<file path="src/rtl/fifo_bank4_if.sv">
// Handshake bundle between the upstream writer/arbiter (master) and the FIFO bank (slave).
interface fifo_bank4_if #(
  parameter int DATA_WIDTH = 12
);
  logic [DATA_WIDTH-1:0] data_in;
  logic [3:0]            push;
  logic [3:0]            pop;
  logic [DATA_WIDTH-1:0] fifo_out;
  logic                  valid_out;
  logic [3:0]            empty;
  logic [3:0]            almost_full;
  logic [3:0]            full;
  logic [3:0]            error;

  modport master (
    output data_in, push, pop,
    input  fifo_out, valid_out, empty, almost_full, full, error
  );

  modport slave (
    input  data_in, push, pop,
    output fifo_out, valid_out, empty, almost_full, full, error
  );
endinterface

</file>
<file path="src/rtl/fifo_bank4.sv">
// Four independent synchronous FIFOs sharing one write port and one registered read port.
// Flags are registered from the post-operation count; error bits are sticky until reset.
module fifo_bank4 #(
  parameter int DATA_WIDTH     = 12,
  parameter int DEPTH          = 8,
  parameter int ADDR_WIDTH     = 3,
  parameter int ALMOST_FULL_TH = 6
) (
  input  logic           clk,
  input  logic           reset,
  fifo_bank4_if.slave    bus
);
  localparam int NUM_FIFOS = 4;
  localparam logic [ADDR_WIDTH:0]   FULL_CNT = (ADDR_WIDTH + 1)'(DEPTH);
  localparam logic [ADDR_WIDTH:0]   AF_CNT   = (ADDR_WIDTH + 1)'(ALMOST_FULL_TH);
  localparam logic [ADDR_WIDTH:0]   CNT_ONE  = (ADDR_WIDTH + 1)'(1);
  localparam logic [ADDR_WIDTH-1:0] PTR_ONE  = ADDR_WIDTH'(1);

  logic [DATA_WIDTH-1:0] mem       [NUM_FIFOS][DEPTH];
  logic [ADDR_WIDTH-1:0] wr_ptr    [NUM_FIFOS];
  logic [ADDR_WIDTH-1:0] rd_ptr    [NUM_FIFOS];
  logic [ADDR_WIDTH:0]   count     [NUM_FIFOS];
  logic [ADDR_WIDTH:0]   count_nxt [NUM_FIFOS];

  logic [NUM_FIFOS-1:0] wr_en;
  logic [NUM_FIFOS-1:0] rd_en;
  logic [1:0]           rd_sel;
  logic                 push_multi;
  logic                 pop_multi;
  logic                 overflow_hit;
  logic                 underflow_hit;

  // NOTE: every signal assigned in always_comb gets a default first, otherwise a latch is inferred.
  always_comb begin
    push_multi    = (bus.push & (bus.push - 4'd1)) != 4'd0;
    pop_multi     = (bus.pop  & (bus.pop  - 4'd1)) != 4'd0;
    wr_en         = '0;
    rd_en         = '0;
    rd_sel        = '0;
    overflow_hit  = 1'b0;
    underflow_hit = 1'b0;
    for (int i = 0; i < NUM_FIFOS; i++) begin
      rd_en[i] = !pop_multi && bus.pop[i] && (count[i] != '0);
      // A full FIFO still accepts a push when the same FIFO is popped this cycle.
      wr_en[i] = !push_multi && bus.push[i] && ((count[i] != FULL_CNT) || rd_en[i]);
      if (!pop_multi && bus.pop[i] && (count[i] == '0))
        underflow_hit = 1'b1;
      if (!push_multi && bus.push[i] && (count[i] == FULL_CNT) && !rd_en[i])
        overflow_hit = 1'b1;
      if (rd_en[i])
        rd_sel = 2'(i);
      case ({wr_en[i], rd_en[i]})
        2'b10:   count_nxt[i] = count[i] + CNT_ONE;
        2'b01:   count_nxt[i] = count[i] - CNT_ONE;
        default: count_nxt[i] = count[i];
      endcase
    end
  end

  // NOTE: storage is deliberately not reset; pointers and counts alone define which words are live.
  always_ff @(posedge clk) begin
    for (int i = 0; i < NUM_FIFOS; i++) begin
      if (reset && wr_en[i])
        mem[i][wr_ptr[i]] <= bus.data_in;
    end
  end

  // NOTE: all state is updated with non-blocking assignments so every register samples pre-edge values.
  always_ff @(posedge clk) begin
    if (!reset) begin
      for (int i = 0; i < NUM_FIFOS; i++) begin
        wr_ptr[i] <= '0;
        rd_ptr[i] <= '0;
        count[i]  <= '0;
      end
      bus.fifo_out    <= '0;
      bus.valid_out   <= 1'b0;
      bus.empty       <= 4'b1111;
      bus.almost_full <= '0;
      bus.full        <= '0;
      bus.error       <= '0;
    end else begin
      for (int i = 0; i < NUM_FIFOS; i++) begin
        if (wr_en[i])
          wr_ptr[i] <= wr_ptr[i] + PTR_ONE;
        if (rd_en[i])
          rd_ptr[i] <= rd_ptr[i] + PTR_ONE;
        count[i]           <= count_nxt[i];
        bus.empty[i]       <= (count_nxt[i] == '0);
        bus.almost_full[i] <= (count_nxt[i] >= AF_CNT);
        bus.full[i]        <= (count_nxt[i] == FULL_CNT);
      end
      bus.valid_out <= |rd_en;
      if (|rd_en)
        bus.fifo_out <= mem[rd_sel][rd_ptr[rd_sel]];
      bus.error <= bus.error | {pop_multi, push_multi, underflow_hit, overflow_hit};
    end
  end
endmodule

</file>
<file path="src/flat_wrapper.sv">
// flat-port wrapper written by rule: the top's interface ports become plain ports
module fifo_bank4_flat 
#(
  parameter int DATA_WIDTH     = 12,
  parameter int DEPTH          = 8,
  parameter int ADDR_WIDTH     = 3,
  parameter int ALMOST_FULL_TH = 6
)
  (clk, reset, bus_data_in, bus_push, bus_pop, bus_fifo_out, bus_valid_out, bus_empty, bus_almost_full, bus_full, bus_error);
  fifo_bank4_if #(.DATA_WIDTH(DATA_WIDTH)) bus_i ();
  input  logic clk;
  input  logic reset;
  input wire logic [$bits(bus_i.data_in)-1:0] bus_data_in;
  input wire logic [$bits(bus_i.push)-1:0] bus_push;
  input wire logic [$bits(bus_i.pop)-1:0] bus_pop;
  output wire logic [$bits(bus_i.fifo_out)-1:0] bus_fifo_out;
  output wire logic [$bits(bus_i.valid_out)-1:0] bus_valid_out;
  output wire logic [$bits(bus_i.empty)-1:0] bus_empty;
  output wire logic [$bits(bus_i.almost_full)-1:0] bus_almost_full;
  output wire logic [$bits(bus_i.full)-1:0] bus_full;
  output wire logic [$bits(bus_i.error)-1:0] bus_error;
  assign bus_i.data_in = bus_data_in;
  assign bus_i.push = bus_push;
  assign bus_i.pop = bus_pop;
  assign bus_fifo_out = bus_i.fifo_out;
  assign bus_valid_out = bus_i.valid_out;
  assign bus_empty = bus_i.empty;
  assign bus_almost_full = bus_i.almost_full;
  assign bus_full = bus_i.full;
  assign bus_error = bus_i.error;
  fifo_bank4 #(.DATA_WIDTH(DATA_WIDTH), .DEPTH(DEPTH), .ADDR_WIDTH(ADDR_WIDTH), .ALMOST_FULL_TH(ALMOST_FULL_TH)) u_core (.clk(clk), .reset(reset), .bus(bus_i));
endmodule
</file>
<file path="config.mk">
export PLATFORM = ihp-sg13g2
export DESIGN_NAME = fifo_bank4_flat
export DESIGN_NICKNAME = d
export VERILOG_FILES = /design/src/rtl/fifo_bank4_if.sv /design/src/rtl/fifo_bank4.sv /design/src/flat_wrapper.sv
export SDC_FILE = /design/constraint.sdc
export NUM_CORES = 1
export LEC_CHECK = 0
export ABC_AREA = 1
export BUFFER_PORTS_ARGS = -buffer_cell sg13g2_buf_2
export CORE_UTILIZATION = 40
export CTS_BUF_LIST = sg13g2_buf_2 sg13g2_buf_4 sg13g2_buf_8
export CTS_CLUSTER_DIAMETER = 120
export DETAILED_ROUTE_END_ITERATION = 8
export GPL_TIMING_DRIVEN = 0
export PLACE_DENSITY_LB_ADDON = 0.3
export SKIP_CTS_REPAIR_TIMING = 1
export SLEW_MARGIN = 20
export SYNTH_ARGS = -nofsm -noshare
export SYNTH_HDL_FRONTEND = slang
export SYNTH_SLANG_ARGS = --single-unit
</file>
<file path="constraint.sdc">
create_clock -name clk -period 3.6 [get_ports clk]
set_input_delay 0.9 -clock clk [delete_from_list [all_inputs] [get_ports clk]]
set_output_delay 0.9 -clock clk [all_outputs]
set_load 0.01 [all_outputs]
</file>
==> flow_summary.json, run 1 <==
{
  "run_status": "finished, violations left",
  "violations": "max-fanout violations",
  "synth_top_area_share_pct": 52.8,
  "skew_ps": 15.9,
  "worstMarginPinSlew_ps": 440,
  "ys_types": 35,
  "grt_overflow": 0,
  "area_growth_pct": 16.8,
  "postSynthAreaPerCell_um2": 15.7,
  "grt_max_degree": 17,
  "ant_nets": 0,
  "fin_crit_sh_pct": 98.8,
  "place.gp.congestion": 0.519,
  "totalWireLength_um": 110000,
  "synth_area_leaders": "dfrbpq_1, o21ai_1, nand2_1",
  "clk_pin_slew_ps": 30,
  "io_pins": 51,
  "remaining_drc_errors": 0,
  "core_um2": 104000,
  "pwr-share-comb_pct": 8.8,
  "die_area_um2": 129000,
  "dp_slack_ps": -722,
  "cts_inserted_buffers": 74,
  "num_rows": 85,
  "vias_per_cell": 5.87,
  "crit_required_ps": 3840,
  "clk_latency_ps": 380,
  "seq_area_frac_synth_pct": 52.8,
  "finalWorstSetupSlack_ps": 42.2,
  "drtIter0Drc": 1486,
  "nWellTaps": 0,
  "rsz0062_at_grt": "false",
  "fillers": 6317,
  "post-route-min-period_ps": 3560,
  "n_antenna_cell": 0,
  "crit_type": "input pin to register",
  "hold_viol_final": 0,
  "place_area_um2": 47200,
  "synth_top_area_cell": "dfrbpq_1",
  "crit_path_end_kind": "register",
  "crit_path_start_kind": "input pin",
  "slowest_delay_ps": 230,
  "internal-power_mw": 9.20,
  "wl_per_cell_um": 31.8,
  "fin_cells": 3452,
  "path_buf_inv": 10,
  "synth_common_cells": "nand2_1, dfrbpq_1, o21ai_1",
  "cts.sinks": 453,
  "synth_ff_type": "dfrbpq_1",
  "fin_nets": 3468,
  "max_freq_mhz": 281,
  "yosysMostFrequentCell": "nand2_1",
  "path_delay_family": "simple AND/OR/NAND/NOR gates",
  "p_per_area_nw_per_um2": 229,
  "ys_seq_elements": 453,
  "dp_hpwl_um": 86600,
  "crit_path_max_fanout": 8,
  "slew_viol_final": 0,
  "design_area_um2": 49100,
  "yosysWarnings": 1,
  "cp.arrival_ps": 3800,
  "swShare_pct": 18.1,
  "leakagePower_nw": 3630,
  "grt_pass1_vias": 20000,
  "maxCapViolCount": 0,
  "cts_tree": "done",
  "start_util_pct": 40.4,
  "synth_cells": 2675,
  "crit_slowest_cell": "nand3_1",
  "hold_class": "register to register",
  "final_layout_size_suffix_gt1_share_pct": 9.94,
  "path_cells": "buf_2 -> nor2_1 -> nand2_2 -> nor2b_2 -> nand2_2 -> buf_8 -> nand2_2 -> buf_8 -> buf_1 -> nand3_1 -> buf_4 -> nand2_2 -> buf_8 -> buf_16 -> buf_4 -> buf_16 -> buf_1 -> nand2b_1 -> nand3_1 -> nand3_1 -> nand3_1 -> nand3_1 -> nand2_2 -> a21oi_2",
  "dr.pass1.iters": 5,
  "root_buffer": "buf_8",
  "grt_util_all_layers_pct": 11.0,
  "setup_viol": 0,
  "fp.dieH_um": 359,
  "netlist_area_um2": 42100,
  "switchingPower_mw": 2.03,
  "dieWidth_um": 359,
  "grt_antenna_before_repair": 0,
  "fanout_violations": 1,
  "cts_buffer_depth": 3,
  "io_buffers": 49,
  "seq_power_share_pct": 64.4,
  "power.share.clock_pct": 26.8,
  "place_inst": 3369,
  "slew_headroom_pct": 82.5,
  "irDropWorstVdd_mv": 3.76,
  "vias": 20300,
  "grt_pass1_wl_um": 156000,
  "h-tree-depth": 4
}
[flip-flops by register name (all words and copies together), names as in the netlist]
| signal | cells |
|---|---|
| u_core.bus.empty | 4 |
| u_core.count | 16 |
| u_core.rd_ptr | 12 |
| u_core.bus.fifo_out | 12 |
| u_core.wr_ptr | 12 |
| u_core.bus.almost_full | 4 |
| u_core.mem | 384 |
| u_core.bus.full | 4 |
| u_core.bus.valid_out | 1 |
| u_core.bus.error | 4 |
[tightest hold or removal path, cell delays in order, from the launching register on]
cell and delay (ps):
dfrbpq_1 180, a21oi_1 40, nor2_1 30
[power groups by stage]
stage               clock network [mW]  logic (mW)  registers (mW)
floorplan                            0       0.629            7.29
global placement                     0       0.913            7.30
detailed placement                   0       0.970            7.31
CTS                               3.03       0.974            7.24
global route                      3.22        1.08            7.25
finish                            3.01       0.986            7.24
[layout by cell type (no fill, tap or decap), drive strengths merged, types with 3 or more instances in the layout]
master  instances
a21o            5
a21oi         105
a22oi           3
and2            3
buf           577
dfrbpq        453
inv           147
mux2           25
nand2         511
nand2b        199
nand3         337
nand3b         36
nor2           81
nor2b          30
nor3           13
nor4            4
o21ai         445
tiehi         453
xnor2          17
xor2            4
[path summary, 6_finish.rpt]
path,slack [ps],endpoint,start,depth (start not counted)
max,40,u_core.bus.fifo_out[8],bus_pop[2],24
min,280,u_core.bus.error[2],u_core.bus.error[2],2
max reg2reg,490,u_core.bus.fifo_out[8],u_core.count[0][12],24
min reg2reg,280,u_core.bus.error[2],u_core.bus.error[2],2
[cell families after synthesis]
logic type | count (synthesis) | synth area share, %
other cells | 1 | 0.0173
buf+inv | 399 | 8.64
flops | 453 | 52.8
simple gates | 1218 | 24.5
compound gates | 558 | 12.3
mux | 25 | 1.08
xor+xnor | 21 | 0.725
[area by class of cell]
cell class	count	area [um^2]	area share [%]
tie	453	3290	6.69
sequential	453	22200	45.2
clock buffer	82	1930	3.94
timing repair buffer	243	1860	3.79
multi-input combinational	1822	16200	33.0
buffer	252	2810	5.72
inverter	147	826	1.68
[metrics by stage]
step | power, mW | setup TNS, ps | util (%) | hold slack, ps
2_1_floorplan | 7.92 | 0 | - | 260
4_1_cts | 11.2 | -3030 | 47.2 | 286
3_3_place_gp | 8.21 | 0 | 44.0 | 274
6_report | 11.2 | 0 | 47.2 | 282
5_1_grt | 11.5 | 0 | 47.2 | 297
3_5_place_dp | 8.28 | -7810 | 45.3 | 276
[metal layers]
metal   GRT usage (%)  share of wire, %  wire [um]  vias to the layer above
Metal2           24.4                46      50500                     9273
Metal4          0.921               6.1       6710                       48
Metal1              -                 -          -                    10300
Metal3           19.1                47      52000                      676
Metal5         0.0826              0.54        595                        -
No activity file was read; power rests on OpenSTA's default activity.
==> inputs of run 2 (changes only) <==
--- a/config.mk
+++ b/config.mk
@@ -12,6 +12,7 @@
 export CTS_CLUSTER_DIAMETER = 120
 export DETAILED_ROUTE_END_ITERATION = 8
 export GPL_TIMING_DRIVEN = 0
+export MAX_ROUTING_LAYER = Metal4
 export PLACE_DENSITY_LB_ADDON = 0.3
 export SKIP_CTS_REPAIR_TIMING = 1
 export SLEW_MARGIN = 20
==> run 2 against run 1 <==
  * The run still ends with max-fanout violations unresolved
  * Count of clock-buffer cells in the layout stayed put
  * Critical path depth stayed put
  * Power is 0.10% higher
  * Hold slack better by 0.70 ps
  * Clock power hardly changed
  * Routed wire length is 0.17% higher
  * Sequential share of layout area hardly changed
  * Utilization hardly changed
  * Global-route usage is 4.2 points higher
  * Die area stayed put
==> flow_summary.json, run 2 (synthesis gave the netlist of run 1 again) <==
{
  "violations": "max-fanout violations",
  "remaining_drc_errors": 0,
  "post-route-min-period_ps": 3490,
  "power.share.clock_pct": 26.9,
  "worstMarginPinSlew_ps": 478,
  "seq_area_um2": 22200,
  "crit_path_max_fanout": 8,
  "irDropWorstVdd_mv": 3.83,
  "slowest_delay_ps": 250,
  "largest_reg_flops": 384,
  "crit_required_ps": 3850,
  "crit_cells": 24,
  "maxCapViolCount": 0,
  "dr.pass1.iters": 5,
  "die_area_um2": 129000,
  "swShare_pct": 18.2,
  "crit_type": "input pin to register",
  "n_antenna_cell": 0,
  "setup_viol": 0,
  "cts.sinks": 453,
  "cts_tree": "done",
  "layout_commonest_cell": "nand2_1",
  "multi_input_area_um2": 16200,
  "grt_overflow": 0,
  "dieWidth_um": 359,
  "slew_headroom_pct": 81.0,
  "fp.dieH_um": 359,
  "cp.arrival_ps": 3740,
  "h-tree-depth": 4,
  "final_cell_mix": "nand2_1, dfrbpq_1, tiehi, o21ai_1, nand3_1",
  "internal-power_mw": 9.20,
  "leakagePower_nw": 3630,
  "num_rows": 85,
  "totalWireLength_um": 110000,
  "grt_max_degree": 17,
  "wl_per_cell_um": 31.9,
  "start_util_pct": 40.4,
  "rsz0062_at_grt": "false",
  "clk_latency_ps": 380,
  "crit_slowest_cell": "nand3_1",
  "place.gp.congestion": 0.645,
  "fin_crit_sh_pct": 96.9,
  "drtIter0Drc": 1458,
  "hold_class": "register to register",
  "ff2ff_setup_slack_ps": 520,
  "dp_hpwl_um": 86600,
  "p_per_area_nw_per_um2": 229,
  "tns_ps": 0,
  "area_growth_pct": 16.8,
  "final_layout_size_suffix_gt1_share_pct": 9.97,
  "crit_path_end_kind": "register",
  "path_delay_family": "simple AND/OR/NAND/NOR gates",
  "vias_per_cell": 5.90,
  "pwr-share-comb_pct": 8.7,
  "max_freq_mhz": 287,
  "r2r_cells": 24,
  "slew_viol_final": 0,
  "seq_power_share_pct": 64.3,
  "fin_cells": 3452,
  "path_buf_inv": 10,
  "cts_buffer_depth": 3,
  "nWellTaps": 0,
  "core_um2": 104000,
  "crit_path_start_kind": "input pin",
  "switchingPower_mw": 2.04,
  "fillers": 6316,
  "grt_pass1_wl_um": 157000,
  "root_buffer": "buf_8",
  "skew_ps": 15.1,
  "fanout_violations": 1,
  "grt_antenna_before_repair": 1,
  "hold_viol_final": 0,
  "path_cells": "buf_2 -> nor2_1 -> nand2_2 -> nor2b_2 -> nand2_2 -> buf_8 -> nand2_2 -> buf_8 -> buf_1 -> nand3_1 -> buf_4 -> nand2_2 -> buf_8 -> buf_16 -> buf_4 -> buf_16 -> buf_1 -> nand2b_1 -> nand3_1 -> nand3_1 -> nand3_1 -> nand3_1 -> nand2_2 -> a21oi_2",
  "whs_ps": 282,
  "design_area_um2": 49100,
  "clk_pin_slew_ps": 30,
  "place_inst": 3369,
  "place_area_um2": 47200,
  "vias": 20400,
  "cts_inserted_buffers": 74,
  "run_status": "finished, violations left",
  "io_pins": 51,
  "grt_pass1_vias": 20200,
  "grt_util_all_layers_pct": 15.2,
  "fin_nets": 3468,
  "ant_nets": 0,
  "io_buffers": 49,
  "hold_depth": 2,
  "power_mw": 11.2
}
## run 2: cell count changes in the layout (fill, tap and decap cells not counted)
| cell | previous run | this run |
|---|---|---|
| buf_2 | 152 | 153 |
| buf_1 | 299 | 298 |
## run 2: final cells by class
class / count / area share [%]
sequential: 453 / 45.2
multi-input combinational: 1822 / 33.0
tie: 453 / 6.69
buffer: 252 / 5.72
clock buffer: 82 / 3.94
timing repair buffer: 243 / 3.79
inverter: 147 / 1.68
## run 2: worst min-delay path, delay by kind of cell (launching register included)
kind,cells,cell delay (ps)
AO/OA/AOI/OAI,1,40
flip-flops,1,180
AND/OR/NAND/NOR,1,30
## run 2: power by group through the flow
| stage | Sequential, mW | Combinational [mW] | Clock (mW) |
|---|---|---|---|
| final | 7.24 | 0.983 | 3.03 |
| after detailed placement | 7.31 | 0.970 | 0 |
| after global routing | 7.25 | 1.08 | 3.21 |
| after CTS | 7.24 | 0.974 | 3.03 |
| after global placement | 7.30 | 0.913 | 0 |
| after floorplan | 7.29 | 0.629 | 0 |
## run 2: worst paths after layout
path | from | end
max reg2reg | u_core.count[0][12] | u_core.bus.fifo_out[6]
max | bus_pop[2] | u_core.bus.fifo_out[6]
min | u_core.bus.error[2] | u_core.bus.error[2]
min reg2reg | u_core.bus.error[2] | u_core.bus.error[2]
## run 2: per-stage QoR
stage	setup slack [ps]	util, %
final	112	47.2
after detailed placement	-722	45.3
after global routing	0.0768	47.2
after global placement	364	44.0
after floorplan	1210	-
after CTS	-319	47.2
## run 2: per-layer routing
layer	global-route usage, %	wire (um)
Metal2	24.7	50800
Metal3	19.2	52700
Metal4	0.578	6500
Metal5	-	0
==> inputs of run 3 (changes only) <==
--- a/config.mk
+++ b/config.mk
@@ -7,6 +7,7 @@
 export LEC_CHECK = 0
 export ABC_AREA = 1
 export BUFFER_PORTS_ARGS = -buffer_cell sg13g2_buf_2
+export CAP_MARGIN = 20
 export CORE_UTILIZATION = 40
 export CTS_BUF_LIST = sg13g2_buf_2 sg13g2_buf_4 sg13g2_buf_8
 export CTS_CLUSTER_DIAMETER = 120
@@ -14,6 +15,7 @@
 export GPL_TIMING_DRIVEN = 0
 export MAX_ROUTING_LAYER = Metal4
 export PLACE_DENSITY_LB_ADDON = 0.3
+export REMOVE_ABC_BUFFERS = 1
 export SKIP_CTS_REPAIR_TIMING = 1
 export SLEW_MARGIN = 20
 export SYNTH_ARGS = -nofsm -noshare
==> run 3 against run 2 <==
  * The flow still finishes with violations (max-fanout violations)
  * Register-to-register slack got worse by 70 ps
  * Design area fell by 2.9%
  * Routed wire length fell by 10%
  * Power fell by 1.1%
  * Setup slack improved by 61 ps
  * Clock power barely moved
  * Hold slack improved by 0.97 ps
  * Non-clock buffer count fell by 85
  * Count of clock-buffer cells in the layout did not move
  * Global-route usage fell by 1.5 points
  * Clock skew fell by 4.5 ps
  * Critical endpoint is now u_core.bus.fifo_out[2]
  * Largest power group unchanged
  * Highest routed layer unchanged
==> flow_summary.json, run 3 (synthesis gave the netlist of run 1 again) <==
{
  "vias_per_cell": 5.91,
  "num_rows": 85,
  "die_area_um2": 129000,
  "layout_commonest_cell": "nand2_1",
  "final_cell_mix": "nand2_1, dfrbpq_1, tiehi, o21ai_1, nand3_1",
  "drtIter0Drc": 1243,
  "cp.arrival_ps": 3680,
  "post-route-min-period_ps": 3430,
  "run_status": "finished, violations left",
  "grt_util_all_layers_pct": 13.7,
  "cts_tree": "done",
  "irDropWorstVdd_mv": 5.70,
  "timing.rr.start": "u_core.count[0][12]",
  "p_per_area_nw_per_um2": 233,
  "cts_buffer_depth": 3,
  "crit_type": "input pin to register",
  "crit_required_ps": 3850,
  "wl_per_cell_um": 29.4,
  "crit_path_max_fanout": 8,
  "grt_overflow": 0,
  "final_layout_size_suffix_gt1_share_pct": 7.10,
  "grt_antenna_before_repair": 2,
  "vias": 19900,
  "grt_pass1_wl_um": 147000,
  "cp-startpoint": "bus_pop[0]",
  "root_buffer": "buf_8",
  "area_growth_pct": 13.5,
  "io_pins": 51,
  "fp.dieH_um": 359,
  "h-tree-depth": 4,
  "ant_nets": 0,
  "crit_path_end_kind": "register",
  "core_um2": 104000,
  "grt_pass1_vias": 19800,
  "start_util_pct": 40.4,
  "n_antenna_cell": 0,
  "slew_viol_final": 0,
  "io_buffers": 50,
  "dr.pass1.iters": 4,
  "hold_viol_final": 0,
  "place.gp.congestion": 0.569,
  "grt_max_degree": 17,
  "hold_class": "register to register",
  "violations": "max-fanout violations",
  "remaining_drc_errors": 0,
  "worstMarginPinSlew_ps": 408,
  "slew_headroom_pct": 83.7,
  "cts_inserted_buffers": 74,
  "hp-start": "u_core.bus.error[2]",
  "fin_crit_sh_pct": 95.2,
  "dieWidth_um": 359,
  "leakagePower_nw": 3700,
  "maxCapViolCount": 0,
  "max_freq_mhz": 292,
  "dp_hpwl_um": 76600,
  "fin_nets": 3383,
  "fanout_violations": 1,
  "cts.sinks": 453,
  "clk_pin_slew_ps": 30,
  "largest_reg_flops": 384,
  "totalWireLength_um": 98900,
  "whs_ps": 283,
  "place_area_um2": 45500,
  "design_area_um2": 47700,
  "final_util_pct": 45.9,
  "clk_latency_ps": 370,
  "setup_viol": 0,
  "skew_ps": 10.6,
  "crit_path_start_kind": "input pin",
  "nWellTaps": 0
}
run 3: where the power goes:
part	switching, mW	internal (mW)
clock	1.32	1.67
combinational	0.559	0.323
sequential	0.0832	7.16
run 3: worst max-delay path, cell delays in order:
cell and delay, ps:
buf_2 70, nor2_2 80, nand3_1 170, inv_1 70, nand2_2 100, nand2_2 80, buf_8 90, buf_1 180
buf_4 190, inv_2 30, buf_1 170, buf_4 170, o21ai_1 100, a21oi_1 50, a21oi_1 110, buf_2 200
buf_2 180, inv_2 140, buf_2 190, a21oi_1 100, nand2_1 160, nand2_2 70, a21oi_2 50
run 3: worst paths after layout:
kind         slack (ps)                 endpoint  depth (start not counted)
max                 170   u_core.bus.fifo_out[2]                         23
min                 280      u_core.bus.error[2]                          2
max reg2reg         450  u_core.bus.fifo_out[11]                         21
min reg2reg         280      u_core.bus.error[2]                          2
run 3: through the flow:
| stage | worst slack (ps) | power, mW | TNS [ps] | std cells |
|---|---|---|---|---|
| final | 174 | 11.1 | 0 | 3367 |
| after floorplan | -3330 | 7.86 | -39940 | 2875 |
| after global routing | -1.58 | 11.5 | -1.58 | 3367 |
| after detailed placement | -1710 | 8.17 | -18940 | 3276 |
| after CTS | -1300 | 11.1 | -14020 | 3358 |
| after global placement | -9380 | 8.13 | -111610 | 2925 |
run 3: cell type report:
type	instances	area (um^2)
Inverter	147	826
Multi-Input combinational cell	1822	16300
Tie cell	453	3290
Sequential cell	453	22200
Clock buffer	82	1930
Fill cell	6326	56400
Timing Repair Buffer	410	3230
run 3: per-layer routing:
layer,GRT usage (%),wire [um],vias to the layer above,part of all wire (%)
Metal5,-,0,-,0
Metal4,0.418,4950,0,5.0
Metal3,16.5,45200,611,46
Metal2,23.4,48800,9192,49
Metal1,-,-,10100,-
